**src/rtl/pipe_adder_pkg.sv**
```systemverilog
// ----------------------------------------------------------------------------
// pipe_adder_pkg
//   Shared constants and helpers for the pipelined carry adder.
//   DEF_WIDTH / DEF_STAGES : default operand width and pipeline depth.
//   slice_w(width, stages) : bits handled by one pipeline stage.
// ----------------------------------------------------------------------------
package pipe_adder_pkg;

  localparam int DEF_WIDTH  = 16;
  localparam int DEF_STAGES = 4;

  function automatic int slice_w(input int width, input int stages);
    return width / stages;
  endfunction

endpackage

```
**src/rtl/adder_slice.sv**
```systemverilog
// ----------------------------------------------------------------------------
// adder_slice
//   One registered pipeline stage of the carry-chained adder: adds one
//   SLICE-bit pair of operand slices plus the incoming carry and holds the
//   result together with its valid bit.
// Ports
//   clk, rst_n   : clock, asynchronous active-low reset
//   v_i          : upstream stage (or input port) holds a valid item
//   rdy_i        : this stage may load this cycle (it is empty or draining)
//   a_i, b_i     : operand slices belonging to this stage
//   c_i          : carry from the previous stage (carry-in for stage 0)
//   v_o          : registered valid bit of this stage
//   s_o          : registered partial sum slice
//   c_o          : registered carry out of this slice
// ----------------------------------------------------------------------------
module adder_slice #(
  parameter int SLICE = 4
) (
  input  logic             clk,
  input  logic             rst_n,
  input  logic             v_i,
  input  logic             rdy_i,
  input  logic [SLICE-1:0] a_i,
  input  logic [SLICE-1:0] b_i,
  input  logic             c_i,
  output logic             v_o,
  output logic [SLICE-1:0] s_o,
  output logic             c_o
);

  logic             v_q;
  logic             c_q;
  logic             c_d;
  logic [SLICE-1:0] s_q;
  logic [SLICE-1:0] s_d;

  always_comb begin
    {c_d, s_d} = {1'b0, a_i} + {1'b0, b_i} + {{SLICE{1'b0}}, c_i};
  end

  // When rdy_i is high an empty upstream slot loads as a bubble (v_q=0) and
  // the data registers keep their old value; when rdy_i is low everything holds.
  always_ff @(posedge clk or negedge rst_n) begin
    if (!rst_n) begin
      v_q <= 1'b0;
      s_q <= '0;
      c_q <= 1'b0;
    end else if (rdy_i) begin
      v_q <= v_i;
      if (v_i) begin
        s_q <= s_d;
        c_q <= c_d;
      end
    end
  end

  assign v_o = v_q;
  assign s_o = s_q;
  assign c_o = c_q;

endmodule

```
**src/rtl/pipe_carry_adder.sv**
```systemverilog
// ----------------------------------------------------------------------------
// pipe_carry_adder
//   Pipelined WIDTH-bit adder: sum = (a + b + cin) mod 2^WIDTH, cout = carry
//   out of bit WIDTH-1. The addition is split into STAGES slices of
//   WIDTH/STAGES bits, one slice added per stage, carry rippling stage to stage.
//   Latency is STAGES cycles, throughput one result per cycle.
//
// Handshake: a transfer happens on a rising edge where valid and ready are
//   both high (in_valid & in_ready on the input, out_valid & out_ready on the
//   output). A stage advances when it is empty or the stage after it advances,
//   so bubbles collapse and a full pipeline under stall holds all registers.
//   in_ready depends combinationally on out_ready.
//
// Optional feature: define PIPE_ADDER_OVF_EN to add the ovf port (signed
//   overflow of the sum, aligned with out_valid).
//
// Ports
//   clk, rst_n           : clock, asynchronous active-low reset
//   in_valid / in_ready  : input handshake for a, b, cin
//   a, b                 : unsigned WIDTH-bit operands
//   cin                  : carry-in
//   out_valid / out_ready: output handshake for sum, cout (and ovf)
//   sum, cout            : result from the last stage register
//   ovf                  : signed overflow (PIPE_ADDER_OVF_EN only)
// ----------------------------------------------------------------------------
module pipe_carry_adder
  import pipe_adder_pkg::*;
#(
  parameter int WIDTH  = DEF_WIDTH,
  parameter int STAGES = DEF_STAGES
) (
  input  logic             clk,
  input  logic             rst_n,
  input  logic             in_valid,
  output logic             in_ready,
  input  logic [WIDTH-1:0] a,
  input  logic [WIDTH-1:0] b,
  input  logic             cin,
  output logic             out_valid,
  input  logic             out_ready,
  output logic [WIDTH-1:0] sum,
  output logic             cout
`ifdef PIPE_ADDER_OVF_EN
  ,
  output logic             ovf
`endif
);

  localparam int SLICE = slice_w(WIDTH, STAGES);
  localparam int LAST  = STAGES - 1;

  if ((STAGES < 1) || (STAGES > WIDTH) || (WIDTH % STAGES != 0)) begin : g_bad_cfg
    $error("pipe_carry_adder: WIDTH (%0d) must be a non-zero multiple of STAGES (%0d)",
           WIDTH, STAGES);
  end

  // Per-stage state. a_q/b_q carry the whole operands down the pipe so later
  // stages can pick their slice; lo_q holds the sum bits finished upstream.
  logic             v     [STAGES];
  logic             c     [STAGES];
  logic [SLICE-1:0] s     [STAGES];
  logic [WIDTH-1:0] a_q   [STAGES];
  logic [WIDTH-1:0] b_q   [STAGES];
  logic [WIDTH-1:0] lo_q  [STAGES];
  logic [WIDTH-1:0] sum_w [STAGES];
  logic             rdy   [STAGES+1];

  // Ready chain, evaluated from the output back to the input.
  always_comb begin
    rdy[STAGES] = out_ready;
    for (int k = STAGES - 1; k >= 0; k--) begin
      rdy[k] = !v[k] || rdy[k+1];
    end
  end

  for (genvar k = 0; k < STAGES; k++) begin : g_stage
    logic             v_src;
    logic             c_src;
    logic [WIDTH-1:0] a_src;
    logic [WIDTH-1:0] b_src;
    logic [WIDTH-1:0] lo_src;

    if (k == 0) begin : g_first
      assign v_src  = in_valid;
      assign c_src  = cin;
      assign a_src  = a;
      assign b_src  = b;
      assign lo_src = '0;
    end else begin : g_next
      assign v_src  = v[k-1];
      assign c_src  = c[k-1];
      assign a_src  = a_q[k-1];
      assign b_src  = b_q[k-1];
      assign lo_src = sum_w[k-1];
    end

    adder_slice #(
      .SLICE (SLICE)
    ) u_slice (
      .clk   (clk),
      .rst_n (rst_n),
      .v_i   (v_src),
      .rdy_i (rdy[k]),
      .a_i   (a_src[k*SLICE +: SLICE]),
      .b_i   (b_src[k*SLICE +: SLICE]),
      .c_i   (c_src),
      .v_o   (v[k]),
      .s_o   (s[k]),
      .c_o   (c[k])
    );

    // Sideband registers load under the same condition as the slice data.
    // The last stage's operand copy is only read for the overflow flag.
    always_ff @(posedge clk or negedge rst_n) begin
      if (!rst_n) begin
        a_q[k]  <= '0;
        b_q[k]  <= '0;
        lo_q[k] <= '0;
      end else if (rdy[k] && v_src) begin
        a_q[k]  <= a_src;
        b_q[k]  <= b_src;
        lo_q[k] <= lo_src;
      end
    end

    // lo_q only ever has bits below k*SLICE set, so OR merges the new slice.
    assign sum_w[k] = lo_q[k] | (WIDTH'(s[k]) << (k * SLICE));
  end

  assign in_ready  = rdy[0];
  assign out_valid = v[LAST];
  assign sum       = sum_w[LAST];
  assign cout      = c[LAST];

`ifdef PIPE_ADDER_OVF_EN
  assign ovf = (a_q[LAST][WIDTH-1] == b_q[LAST][WIDTH-1]) &&
               (sum_w[LAST][WIDTH-1] != a_q[LAST][WIDTH-1]);
`endif

endmodule

```
**config.mk**
```make
export PLATFORM = ihp-sg13g2
export DESIGN_NAME = pipe_carry_adder
export DESIGN_NICKNAME = d
export VERILOG_FILES = /design/src/rtl/pipe_adder_pkg.sv /design/src/rtl/adder_slice.sv /design/src/rtl/pipe_carry_adder.sv
export SDC_FILE = /design/constraint.sdc
export NUM_CORES = 1
export LEC_CHECK = 0
export BUFFER_PORTS_ARGS = -buffer_cell sg13g2_buf_2
export CAP_MARGIN = 0
export CORE_ASPECT_RATIO = 0.75
export CORE_UTILIZATION = 57
export DETAILED_ROUTE_END_ITERATION = 6
export GPL_TIMING_DRIVEN = 0
export PLACE_DENSITY = 0.81
export RECOVER_POWER = 25
export SKIP_LAST_GASP = 1
export SLEW_MARGIN = 20
export SYNTH_ARGS = -nofsm -noshare
export SYNTH_HDL_FRONTEND = slang
export SYNTH_SLANG_ARGS = --single-unit
```
**constraint.sdc**
```tcl
create_clock -name clk -period 1.43 [get_ports clk]
set_clock_uncertainty 0.1 [all_clocks]
set_input_delay 0.2145 -clock clk [delete_from_list [all_inputs] [get_ports clk]]
set_output_delay 0.2145 -clock clk [all_outputs]
set_load 0.02 [all_outputs]
```
==> summary.md, run 1 <==
| Metric | Value |
|---|---|
| Status | finished, violations left |
| Violated checks | max-fanout violations |
| DRT iter0 DRCs | 147 |
| Die W | 170 um |
| Detail Placement HPWL | 9520 um |
| Routed Antenna Nets | 0 |
| Class of the most critical setup path | reg -> reg |
| CTS buffer count | 17 |
| Ys Warns | 1 |
| Compound-Gate Fraction of Synth Area | 6.43% |
| Headroom to the max-slew limit | 89.8% |
| Mapped Cells | 335 |
| Part of the Yosys area used for sequential elements | 60.4% |
| Area grow syn2layout | 20.8% |
| Via-to-Cell Ratio | 5.92 |
| Area of the multi-input gates | 0.00282 mm^2 |
| Total power | 8.33 mW |
| Root buf cell | buf_4 |
| Antenna violations before repair | 0 |
| Worst-path clk slew | 0.03 ns |
| First-pass GRT wire length | 19500 um |
| Largest family of logic cells by synthesized area | multiplexers |
| Area after DPL | 0.00849 mm^2 |
| Min-delay worst type | in -> reg |
| FP Rows | 26 |
| Critical path peak fanout | 8 |
| Max frequency | 737 MHz |
| Final #Nets | 505 |
| Pwr dens | 885 mW/mm^2 |
| Slew Viols, Final | 0 |
| Iteration count of the initial detailed-routing pass | 4 |
| Worst hold slack | 0.0334 ns |
| I/O pin total | 56 |
| Xor and xnor fraction of the mapped netlist area | 5.40% |
| CP Data Arrival Time | 1.48 ns |
| Core area | 0.0132 mm^2 |
| Post-synth top area cell | dfrbpq_1 |
| Tcrit/Tclk final | 94.8% |
| Share of cells above drive strength 1 | 19.3% |
| Max VDD drop | 7.41 mV |
| Max-fanout violation count | 1 |
| Clock Sink Count | 96 |
| Post-synth top cells | dfrbpq_1 (96), mux2_1 (72), o21ai_1 (30) |
| Final core occ | 71.3% |
| Endpoints failing hold | 0 |
| Die Ht | 136 um |
| DRC viols | 0 |
| Synth area leaders | dfrbpq_1 (60%), mux2_1 (17%), xnor2_1 (3.7%) |
| Synth top area share | 60.4% |
| GRT Util Overall | 7.72% |
| Total Wirelength | 12500 um |
| FF+latch area | 0.00470 mm^2 |
| Flops & latches, synth | 96 |
| Buffers on Ports | 55 |
| Clock tree buffer depth | 2 |
| Syn nets | 372 |
| Number of fill cells in the layout | 541 |
| Simple logic cell fraction of the synthesized area | 7.57% |
| Syn Area/Cell | 23.3 um^2 |
| CP required | 1.56 ns |
| ANT cells | 0 |
| CP Capture Type | flip-flop |
| Startpoint Class | flip-flop |
| Ys flop type | dfrbpq_1 |
| Number of setup violations in the final report | 0 |
| Avg WL per Cell | 26.8 um |
| Largest net degree at the start of global routing | 17 |
| Post-route cell area | 0.00941 mm^2 |
| Starting Density | 59.0% |
| Grt total ovfl | 0 |
| Cell variety after synth | 27 |
| Final min period | 1.36 ns |
| Leading cell type by number of instances after synthesis | dfrbpq_1 |
| Routability cong. | 0.475 |
| Total Die Area | 0.0232 mm^2 |
| Routed via count | 2757 |
| Worst-Margin Slew | 0.255 ns |
| Static Leakage | 320 nW |
| Tap Cells | 0 |
| CTS tree | built |
| Clk Latency, worst-skew pair | 0.34 ns |
| Synthesized area | 0.00779 mm^2 |
| Max H-tree Level | 4 |
| Mux contribution to synthesized area | 16.8% |
| Max cap viols | 0 |
| Number of global-route vias before repair | 2924 |
[final cells by class]
class                           count  share of cell area (%)
Buffer                             12                    2.47
Clock buffer                       17                    4.16
Inverter                            7                   0.405
Multi-Input combinational cell    220                    29.9
Sequential cell                    96                    50.0
Timing Repair Buffer              114                    13.0
[worst max-delay path, stage by stage, from the launching register on]
cell,delay [ns]
dfrbpq_2,0.20
nand3b_1,0.09
buf_4,0.10
nand2_1,0.04
buf_2,0.09
buf_2,0.13
buf_2,0.12
buf_1,0.18
mux2_1,0.20
[logic make-up (layout without fill, tap and decap cells)]
group | after synthesis | after routing
AO/OA/AOI/OAI | 51 | 51
XOR/XNOR | 29 | 29
buffers and inverters | 19 | 150
flip-flops | 96 | 96
multiplexers | 72 | 72
AND/OR/NAND/NOR | 68 | 68
[timing repair]
action                     CTS  global route
hold buffers                27             0
gates cloned                 0             0
pin swaps                    2             1
hold endpoints to repair    27             0
setup endpoints to repair   52            31
setup buffers                3             2
resized for setup           10             4
[cell usage in the layout, fill, tap and decap left out, types with 6 or more instances in the layout]
cell type / synthesis / routed
dlygate4sd3_1: 0 / 27
buf_2: 3 / 59
nand2b_1: 7 / 7
nand2_1: 26 / 26
buf_1: 2 / 27
xnor2_1: 20 / 20
o21ai_1: 30 / 30
buf_8: 3 / 20
buf_4: 2 / 8
a21o_1: 6 / 6
dfrbpq_1: 96 / 95
mux2_1: 72 / 72
inv_1: 7 / 7
xor2_1: 9 / 9
nor2_1: 10 / 10
a21oi_1: 10 / 10
nor3_1: 6 / 6
[state kept, by name, indices dropped and copies added (netlist names)]
register and count:
g_stage.u_slice.s_o 16, g_stage.u_slice.v_o 4, g_stage.a_src 24, g_stage.u_slice.c_o 4, lo_q 24, g_stage.b_src 24
[routing by layer]
layer | GRT usage, % | wire length, um | up-vias
Metal5 | 0 | 0 | -
Metal4 | 0 | 169 | 0
Metal3 | 11.6 | 5280 | 32
Metal2 | 20.4 | 7050 | 1206
Metal1 | - | - | 1519
[power by group]
| group | switching [mW] | internal (mW) |
|---|---|---|
| logic | 0.763 | 0.956 |
| clock network | 0.619 | 0.845 |
| registers | 0.389 | 4.76 |
| total | 1.77 | 6.56 |
[worst paths after layout]
check	from	end	depth (start not counted)	slack, ns
setup / recovery	g_stage[3].u_slice.v_o	g_stage[3].b_src[13]	8	0.07
hold / removal	b[3]	g_stage[0].u_slice.c_o	3	0.03
setup reg to reg	g_stage[3].u_slice.v_o	g_stage[3].b_src[13]	8	0.07
hold reg to reg	g_stage[3].u_slice.s_o[2]	g_stage[3].u_slice.s_o[2]	2	0.18
max in group asynchronous	rst_n	lo_q[4]	4	0.53
min in group asynchronous	rst_n	lo_q[8]	2	0.14
[stage by stage]
step	TNS [ns]	setup WS [ns]	instances
2_1_floorplan	0	0.186	335
3_3_place_gp	-23.65	-0.280	390
3_5_place_dp	-14.18	-0.580	417
4_1_cts	0	0.000961	464
5_1_grt	-0.00309	-0.00309	466
6_report	0	0.0739	466
(Power assumes the default switching activity.)
==> inputs of run 2 (changes only) <==
--- a/config.mk
+++ b/config.mk
@@ -8,10 +8,12 @@
 export BUFFER_PORTS_ARGS = -buffer_cell sg13g2_buf_2
 export CAP_MARGIN = 0
 export CORE_ASPECT_RATIO = 0.75
-export CORE_UTILIZATION = 57
+export CORE_MARGIN = 24
+export CORE_UTILIZATION = 59
+export CTS_BUF_LIST = sg13g2_buf_2 sg13g2_buf_4 sg13g2_buf_8
 export DETAILED_ROUTE_END_ITERATION = 6
 export GPL_TIMING_DRIVEN = 0
-export PLACE_DENSITY = 0.81
+export PLACE_DENSITY = 0.84
 export RECOVER_POWER = 25
 export SKIP_LAST_GASP = 1
 export SLEW_MARGIN = 20
==> summary.md, run 2 (synthesis results as in run 1) <==
| Metric | Value |
|---|---|
| Status | finished, violations left |
| Violated checks | max-fanout violations |
| CTS tree | built |
| Via-to-Cell Ratio | 6.02 (+1.8%) |
| Startpoint Class | flip-flop |
| Final #Nets | 505 (unchanged) |
| Slew Viols, Final | 0 (unchanged) |
| Clock Sink Count | 96 (unchanged) |
| Die Ht | 148 um (+8.3%) |
| Internal power | 6.56 mW (about the same) |
| Class of the most critical setup path | reg -> out |
| CP Data Arrival Time | 1.05 ns (-0.43 ns) |
| Area grow syn2layout | 20.9% |
| Most used cell, CP | buf_4 |
| Antenna violations before repair | 0 (unchanged) |
| Placed instance count | 417 (unchanged) |
| Number of fill cells in the layout | 477 (-12%) |
| CP Capture Type | output pin |
| Setup_tns | 0 ns (unchanged) |
| Max H-tree Level | 4 (unchanged) |
| Max frequency | 733 MHz (-0.54%) |
| Setup WS pre-CTS | -0.525 ns (+0.0554 ns) |
| Combinational Power Share | 20.5% (about the same) |
| Min-delay worst type | in -> reg |
| Avg WL per Cell | 26.7 um (-0.33%) |
| Headroom to the max-slew limit | 90.7% (+0.86 points) |
| Most frequent cells in the layout | dfrbpq_1 (94), mux2_1 (72), buf_2 (59) |
| Routability cong. | 0.500 (+5.3%) |
| Static Leakage | 277 nW (-14%) |
| Final core occ | 75.3% (+4.0 points) |
| Final min period | 1.36 ns (+0.00735 ns) |
| FP Rows | 25 (-3.8%) |
| CTS buffer count | 17 (unchanged) |
| Area after DPL | 0.00849 mm^2 (unchanged) |
| Seq pwr share | 61.9% (about the same) |
| DRT iter0 DRCs | 165 (+12%) |
| Clk Latency, worst-skew pair | 0.34 ns (about the same) |
| Share of cells above drive strength 1 | 19.5% (+0.21 points) |
| Detail Placement HPWL | 9350 um (-1.8%) |
| Tap Cells | 0 (unchanged) |
| Die W | 181 um (+6.3%) |
| Largest stage delay on the critical path | 0.19 ns (about the same) |
| Max VDD drop | 14.5 mV (+96%) |
| RSZ-0062 raised after global routing | true |
| Root buf cell | buf_4 |
| Most common cell after layout, fill and taps aside | dfrbpq_1 |
| Post-route cell area | 0.00942 mm^2 (+0.12%) |
| Max cap viols | 0 (unchanged) |
| Setup WS post-layout | 0.0665 ns (-0.00735 ns) |
| Worst-Margin Slew | 0.233 ns (-0.0216 ns) |
| CP required | 1.12 ns (-0.44 ns) |
| Routed Antenna Nets | 0 (unchanged) |
| CP cell instances | nand3b_1 -> buf_4 -> or3_1 -> buf_4 -> buf_4 |
| Number of setup violations in the final report | 0 (unchanged) |
| Power share of the clock group | 17.6% (about the same) |
| Largest net degree at the start of global routing | 17 (unchanged) |
| Tcrit/Tclk final | 95.3% (+0.51 points) |
| Total Die Area | 0.0267 mm^2 (+15%) |
| Routed via count | 2806 (+1.8%) |
| Iteration count of the initial detailed-routing pass | 4 (unchanged) |
| DRC viols | 0 (unchanged) |
| Core area | 0.0125 mm^2 (-5.2%) |
| Worst hold slack | 0.0351 ns (+0.00170 ns) |
| Starting Density | 62.2% (+3.2 points) |
| Max-fanout violation count | 1 (unchanged) |
| Switching pwr | 1.75 mW (-0.95%) |
| Number of global-route vias before repair | 2918 (-0.21%) |
| GRT Util Overall | 6.56% (-1.2 points) |
| Grt total ovfl | 0 (unchanged) |
| Total power | 8.32 mW (-0.15%) |
| I/O pin total | 56 (unchanged) |
| Finished Layout Cells | 466 (unchanged) |
| Sw Share | 21.1% (-0.17 points) |
| First-pass GRT wire length | 19500 um (-0.30%) |
| Buffers on Ports | 55 (unchanged) |
| Endpoints failing hold | 0 (unchanged) |
| Worst path slowest cell | dfrbpq_2 |
| Total Wirelength | 12500 um (-0.33%) |
| Clock tree buffer depth | 2 (unchanged) |
| ANT cells | 0 (unchanged) |
| Worst-path clk slew | 0.04 ns (about the same) |
| Pwr dens | 883 mW/mm^2 (-0.26%) |
| Critical path peak fanout | 5 (-3) |
## run 2: cell types whose count changed in the layout (fill, tap and decap cells not counted)
cell,delta
buf_4,-2
dfrbpq_1,-1
dlygate4sd3_1,-1
buf_8,+2
buf_1,+1
dfrbpq_2,+1
## run 2: repair_timing
item	in CTS	in global routing
endpoints found under the setup margin	52	43
gates resized for setup	9	9
hold buffers	26	0
hold endpoints to repair	26	0
pin swaps	2	2
setup buffers	2	4
## run 2: cell type report
cell class	count	area, um^2	share of cell area (%)
clock buffers	17	392	4.16
multi-input cells	220	2820	29.9
inverters	7	38.1	0.404
plain buffers	12	232	2.46
flip-flops and latches	96	4710	50.0
repair buffers	114	1240	13.1
## run 2: worst paths after layout
path                       cells after the start                   endpoint                      start  slack, ns
hold / removal                                 3  g_stage[0].u_slice.s_o[0]                       a[0]       0.04
max in group asynchronous                      5                    lo_q[4]                      rst_n       0.45
hold reg to reg                                2  g_stage[3].u_slice.s_o[1]  g_stage[3].u_slice.s_o[1]       0.18
min in group asynchronous                      3  g_stage[3].u_slice.s_o[1]                      rst_n       0.26
setup reg to reg                               9  g_stage[1].u_slice.s_o[1]     g_stage[2].u_slice.v_o       0.08
setup / recovery                               5                   in_ready     g_stage[2].u_slice.v_o       0.07
## run 2: metal layers
metal	routed length (um)	global-route usage, %	vias to the layer above
Metal1	-	-	1516
Metal2	6770	16.7	1239
Metal3	5450	10.4	51
Metal4	241	0	0
Metal5	0	0	-
## run 2: critical path, delay by kind of cell (launching register included)
kind	cells	cell delay (ns)
buffers and inverters	3	0.29
and+or+nand+nor	2	0.24
DFF	1	0.19
## run 2: power by group through the flow
stage	Sequential [mW]	Combinational, mW	Clock [mW]
floorplan	5.20	1.07	0
global placement	5.17	1.56	0
detailed placement	5.20	1.64	0
CTS	5.17	1.70	1.49
global route	5.25	1.87	1.58
finish	5.15	1.70	1.46
==> inputs of run 3 (changes only) <==
--- a/config.mk
+++ b/config.mk
@@ -5,15 +5,16 @@
 export SDC_FILE = /design/constraint.sdc
 export NUM_CORES = 1
 export LEC_CHECK = 0
+export ABC_AREA = 1
 export BUFFER_PORTS_ARGS = -buffer_cell sg13g2_buf_2
 export CAP_MARGIN = 0
 export CORE_ASPECT_RATIO = 0.75
 export CORE_MARGIN = 24
-export CORE_UTILIZATION = 59
+export CORE_UTILIZATION = 52
 export CTS_BUF_LIST = sg13g2_buf_2 sg13g2_buf_4 sg13g2_buf_8
 export DETAILED_ROUTE_END_ITERATION = 6
 export GPL_TIMING_DRIVEN = 0
-export PLACE_DENSITY = 0.84
+export PLACE_DENSITY = 0.79
 export RECOVER_POWER = 25
 export SKIP_LAST_GASP = 1
 export SLEW_MARGIN = 20
==> constraint.sdc (replaced) <==
create_clock -name clk -period 1.1 [get_ports clk]
set_clock_uncertainty 0.1 [all_clocks]
set_input_delay 0.165 -clock clk [delete_from_list [all_inputs] [get_ports clk]]
set_output_delay 0.165 -clock clk [all_outputs]
set_load 0.02 [all_outputs]
==> summary.md, run 3 <==
| Metric | Value |
|---|---|
| Worst-Margin Slew | 0.251 ns (+0.0174 ns) |
| Tap Cells | 0 (unchanged) |
| Synth area leaders | dfrbpq_1 (63%), mux2_1 (9.2%), nand2_1 (6.4%) |
| Endpoints failing hold | 0 (unchanged) |
| Worst path slowest cell | dfrbpq_2 |
| Area of the multi-input gates | 0.00253 mm^2 (-10%) |
| Status | finished, violations left |
| Flops & latches, synth | 96 (unchanged) |
| Setup WS post-layout | -0.249 ns (-0.316 ns) |
| Clock Sink Count | 96 (unchanged) |
| Tcrit/Tclk final | 123% |
| Core area | 0.0136 mm^2 (+8.5%) |
| DRT iter0 DRCs | 173 (+4.8%) |
| Antenna violations before repair | 0 (unchanged) |
| Synth top area share | 62.9% (+2.6 points) |
| CP Data Arrival Time | 1.46 ns (+0.41 ns) |
| CTS buffer count | 17 (unchanged) |
| Routability cong. | 0.523 (+4.6%) |
| Startpoint Class | flip-flop |
| Cell variety after synth | 19 (-30%) |
| Metal4 wire length | 310 um (+29%) |
| Pwr dens | 1160 mW/mm^2 (+31%) |
| Critical path peak fanout | 8 (+3) |
| Class of the most critical setup path | reg -> reg |
| Routed via count | 3062 (+9.1%) |
| CP delay by family, top | simple AND/OR/NAND/NOR gates |
| Leading cell type by number of instances after synthesis | dfrbpq_1 |
| Most common cell after layout, fill and taps aside | dfrbpq_1 |
| DRC viols | 0 (unchanged) |
| Static Leakage | 328 nW (+19%) |
| Slew Viols, Final | 0 (unchanged) |
| Routed Antenna Nets | 0 (unchanged) |
| Die Ht | 152 um (+2.9%) |
| Clock tree buffer depth | 2 (unchanged) |
| RSZ-0062 raised after global routing | true |
| Share of cells above drive strength 1 | 28.1% (+8.6 points) |
| Metal3 WL | 6470 um (+19%) |
| CP Capture Type | flip-flop |
| Most used cell, CP | buf_8 |
| First-pass GRT wire length | 21200 um (+9.1%) |
| Area grow syn2layout | 31.9% |
| Clk Latency, worst-skew pair | 0.34 ns (about the same) |
| Max-fanout violation count | 1 (unchanged) |
| Headroom to the max-slew limit | 90.0% (-0.69 points) |
| Detail Placement HPWL | 9620 um (+2.9%) |
| Starting Density | 55.0% (-7.2 points) |
| Ys Warns | 1 (unchanged) |
| Mapped Cells | 376 (+12%) |
| ANT cells | 0 (unchanged) |
| Metal2 Wirelength | 7180 um (+6.1%) |
| Violated checks | max-fanout violations, negative setup slack |
| Number of fill cells in the layout | 538 (+13%) |
| Grt total ovfl | 0 (unchanged) |
| Highest metal used | Metal4 |
| Total Wirelength | 14000 um (+12%) |
| Die W | 186 um (+3.2%) |
| CTS tree | built |
| Post-route cell area | 0.00985 mm^2 (+4.6%) |
| Buffers on Ports | 55 (unchanged) |
| Area after DPL | 0.00820 mm^2 (-3.3%) |
| Number of setup violations in the final report | 71 (+71) |
| Root buf cell | buf_4 |
| Part of the Yosys area used for sequential elements | 62.9% (+2.6 points) |
| Post-synth top cells | dfrbpq_1 (96), nand2_1 (66), mux2_1 (38) |
| Worst-path clk slew | 0.04 ns (about the same) |
| Most frequent cells in the layout | dfrbpq_1 (94), buf_2 (79), nand2_1 (60) |
| I/O pin total | 56 (unchanged) |
| Iteration count of the initial detailed-routing pass | 4 (unchanged) |
| Number of global-route vias before repair | 3213 (+10%) |
| FF+latch area | 0.00471 mm^2 (unchanged) |
| FP Rows | 26 (+4.0%) |
| CP cell instances | nand3_1 -> nor2_2 -> nand2_2 -> buf_4 -> nand2_2 -> buf_8 -> buf_16 -> buf_8 -> buf_8 -> o21ai_1 |
| Total Die Area | 0.0283 mm^2 (+6.2%) |
| Final min period | 1.35 ns |
| Max H-tree Level | 4 (unchanged) |
| Avg WL per Cell | 25.8 um (-3.5%) |
| CP required | 1.21 ns (+0.09 ns) |
| Syn Area/Cell | 19.9 um^2 (-15%) |
| GRT Util Overall | 6.56% (about the same) |
| Ys flop type | dfrbpq_1 |
| Min-delay worst type | in -> reg |
| Max cap viols | 0 (unchanged) |
| Via-to-Cell Ratio | 5.66 (-6.0%) |
| Post-synth top area cell | dfrbpq_1 |
| Max frequency | 741 MHz |
| Worst path bufs/invs | 5 (+2) |
| Syn nets | 413 (+11%) |
| Synthesized area | 0.00747 mm^2 (-4.1%) |
| Final #Nets | 565 (+12%) |
| Max VDD drop | 14.5 mV (about the same) |
| Largest stage delay on the critical path | 0.19 ns (about the same) |
| Largest net degree at the start of global routing | 17 (unchanged) |
| Final core occ | 72.5% (-2.7 points) |
[run 3: cell count changes after synthesis, sizes merged, moves of 5 or more]
cell / change
mux2: -34
a21o: -6
o21ai: -5
a21oi: +20
nor3: -6
xnor2: -8
nand2: +42
nor2: +22
nand3: +7
nand2b: -5
inv: +26
[run 3: worst register-to-register path: cells and delay by family (launching register included)]
family          cells  stage delay (ns)
flops               1             0.19
compound gates      1             0.09
buf+inv             5             0.41
simple gates        4             0.44
[run 3: final timing paths]
path                                             start                         to  slack (ns)  cells after the start
worst max-delay path            g_stage[3].u_slice.v_o  g_stage[0].u_slice.s_o[0]       -0.25                     10
worst min-delay path                              a[2]     g_stage[0].u_slice.c_o        0.03                      5
worst max register to register  g_stage[3].u_slice.v_o  g_stage[0].u_slice.s_o[0]       -0.25                     10
worst min register to register    g_stage[1].b_src[14]       g_stage[2].b_src[14]        0.19                      2
max in group asynchronous                        rst_n       g_stage[1].a_src[12]        0.37                      4
min in group asynchronous                        rst_n  g_stage[0].u_slice.s_o[3]        0.22                      3
[run 3: area by class of cell]
type	instances	area share, %
repair buffers	133	17.1
inverters	33	1.86
plain buffers	13	2.23
flip-flops and latches	96	47.8
multi-input cells	234	25.7
clock buffers	32	5.36
[run 3: where the power goes]
group,internal (mW),total (mW),switching (mW)
combinational,1.32,2.61,1.29
clock,1.36,2.22,0.867
sequential,6.16,6.59,0.426
total,8.84,11.4,2.58
[run 3: logic make-up after synthesis]
kind of cell | count (synthesis) | synth area share (%)
xor gates and xnor gates | 24 | 4.66
AOI/OAI and AO/OA | 59 | 7.26
and+or+nand+nor | 113 | 11.4
muxes | 38 | 9.23
DFF | 96 | 62.9
buffers and inverters | 46 | 4.47
[run 3: metal layers]
| layer | vias to the layer above | GRT usage [%] |
|---|---|---|
| Metal1 | 1622 | - |
| Metal2 | 1386 | 15.2 |
| Metal3 | 54 | 11.3 |
| Metal4 | 0 | 0 |
| Metal5 | - | 0 |
[run 3: per-stage QoR]
stage                     hold slack (ns)  total power, mW  setup TNS [ns]  worst slack, ns  std cells
final                              0.0261             11.4           -8.34           -0.249        541
after global routing               0.0121             12.0          -13.08           -0.318        541
after CTS                          0.0102             11.2           -6.94           -0.220        535
after detailed placement            0.182             8.77          -22.58           -0.692        463
after global placement              0.177             8.62          -57.03           -0.535        431
after floorplan                     0.162             7.97         -0.0247          -0.0247        376
[run 3: what timing repair did]
| item | in CTS | in global routing |
|---|---|---|
| hold endpoints to repair | 27 | 0 |
| hold buffers | 28 | 0 |
| pin swaps | 3 | 8 |
| setup endpoints to repair | 65 | 88 |
| gates cloned | 0 | 0 |
| resized for setup | 36 | 54 |
| setup buffers | 36 | 9 |
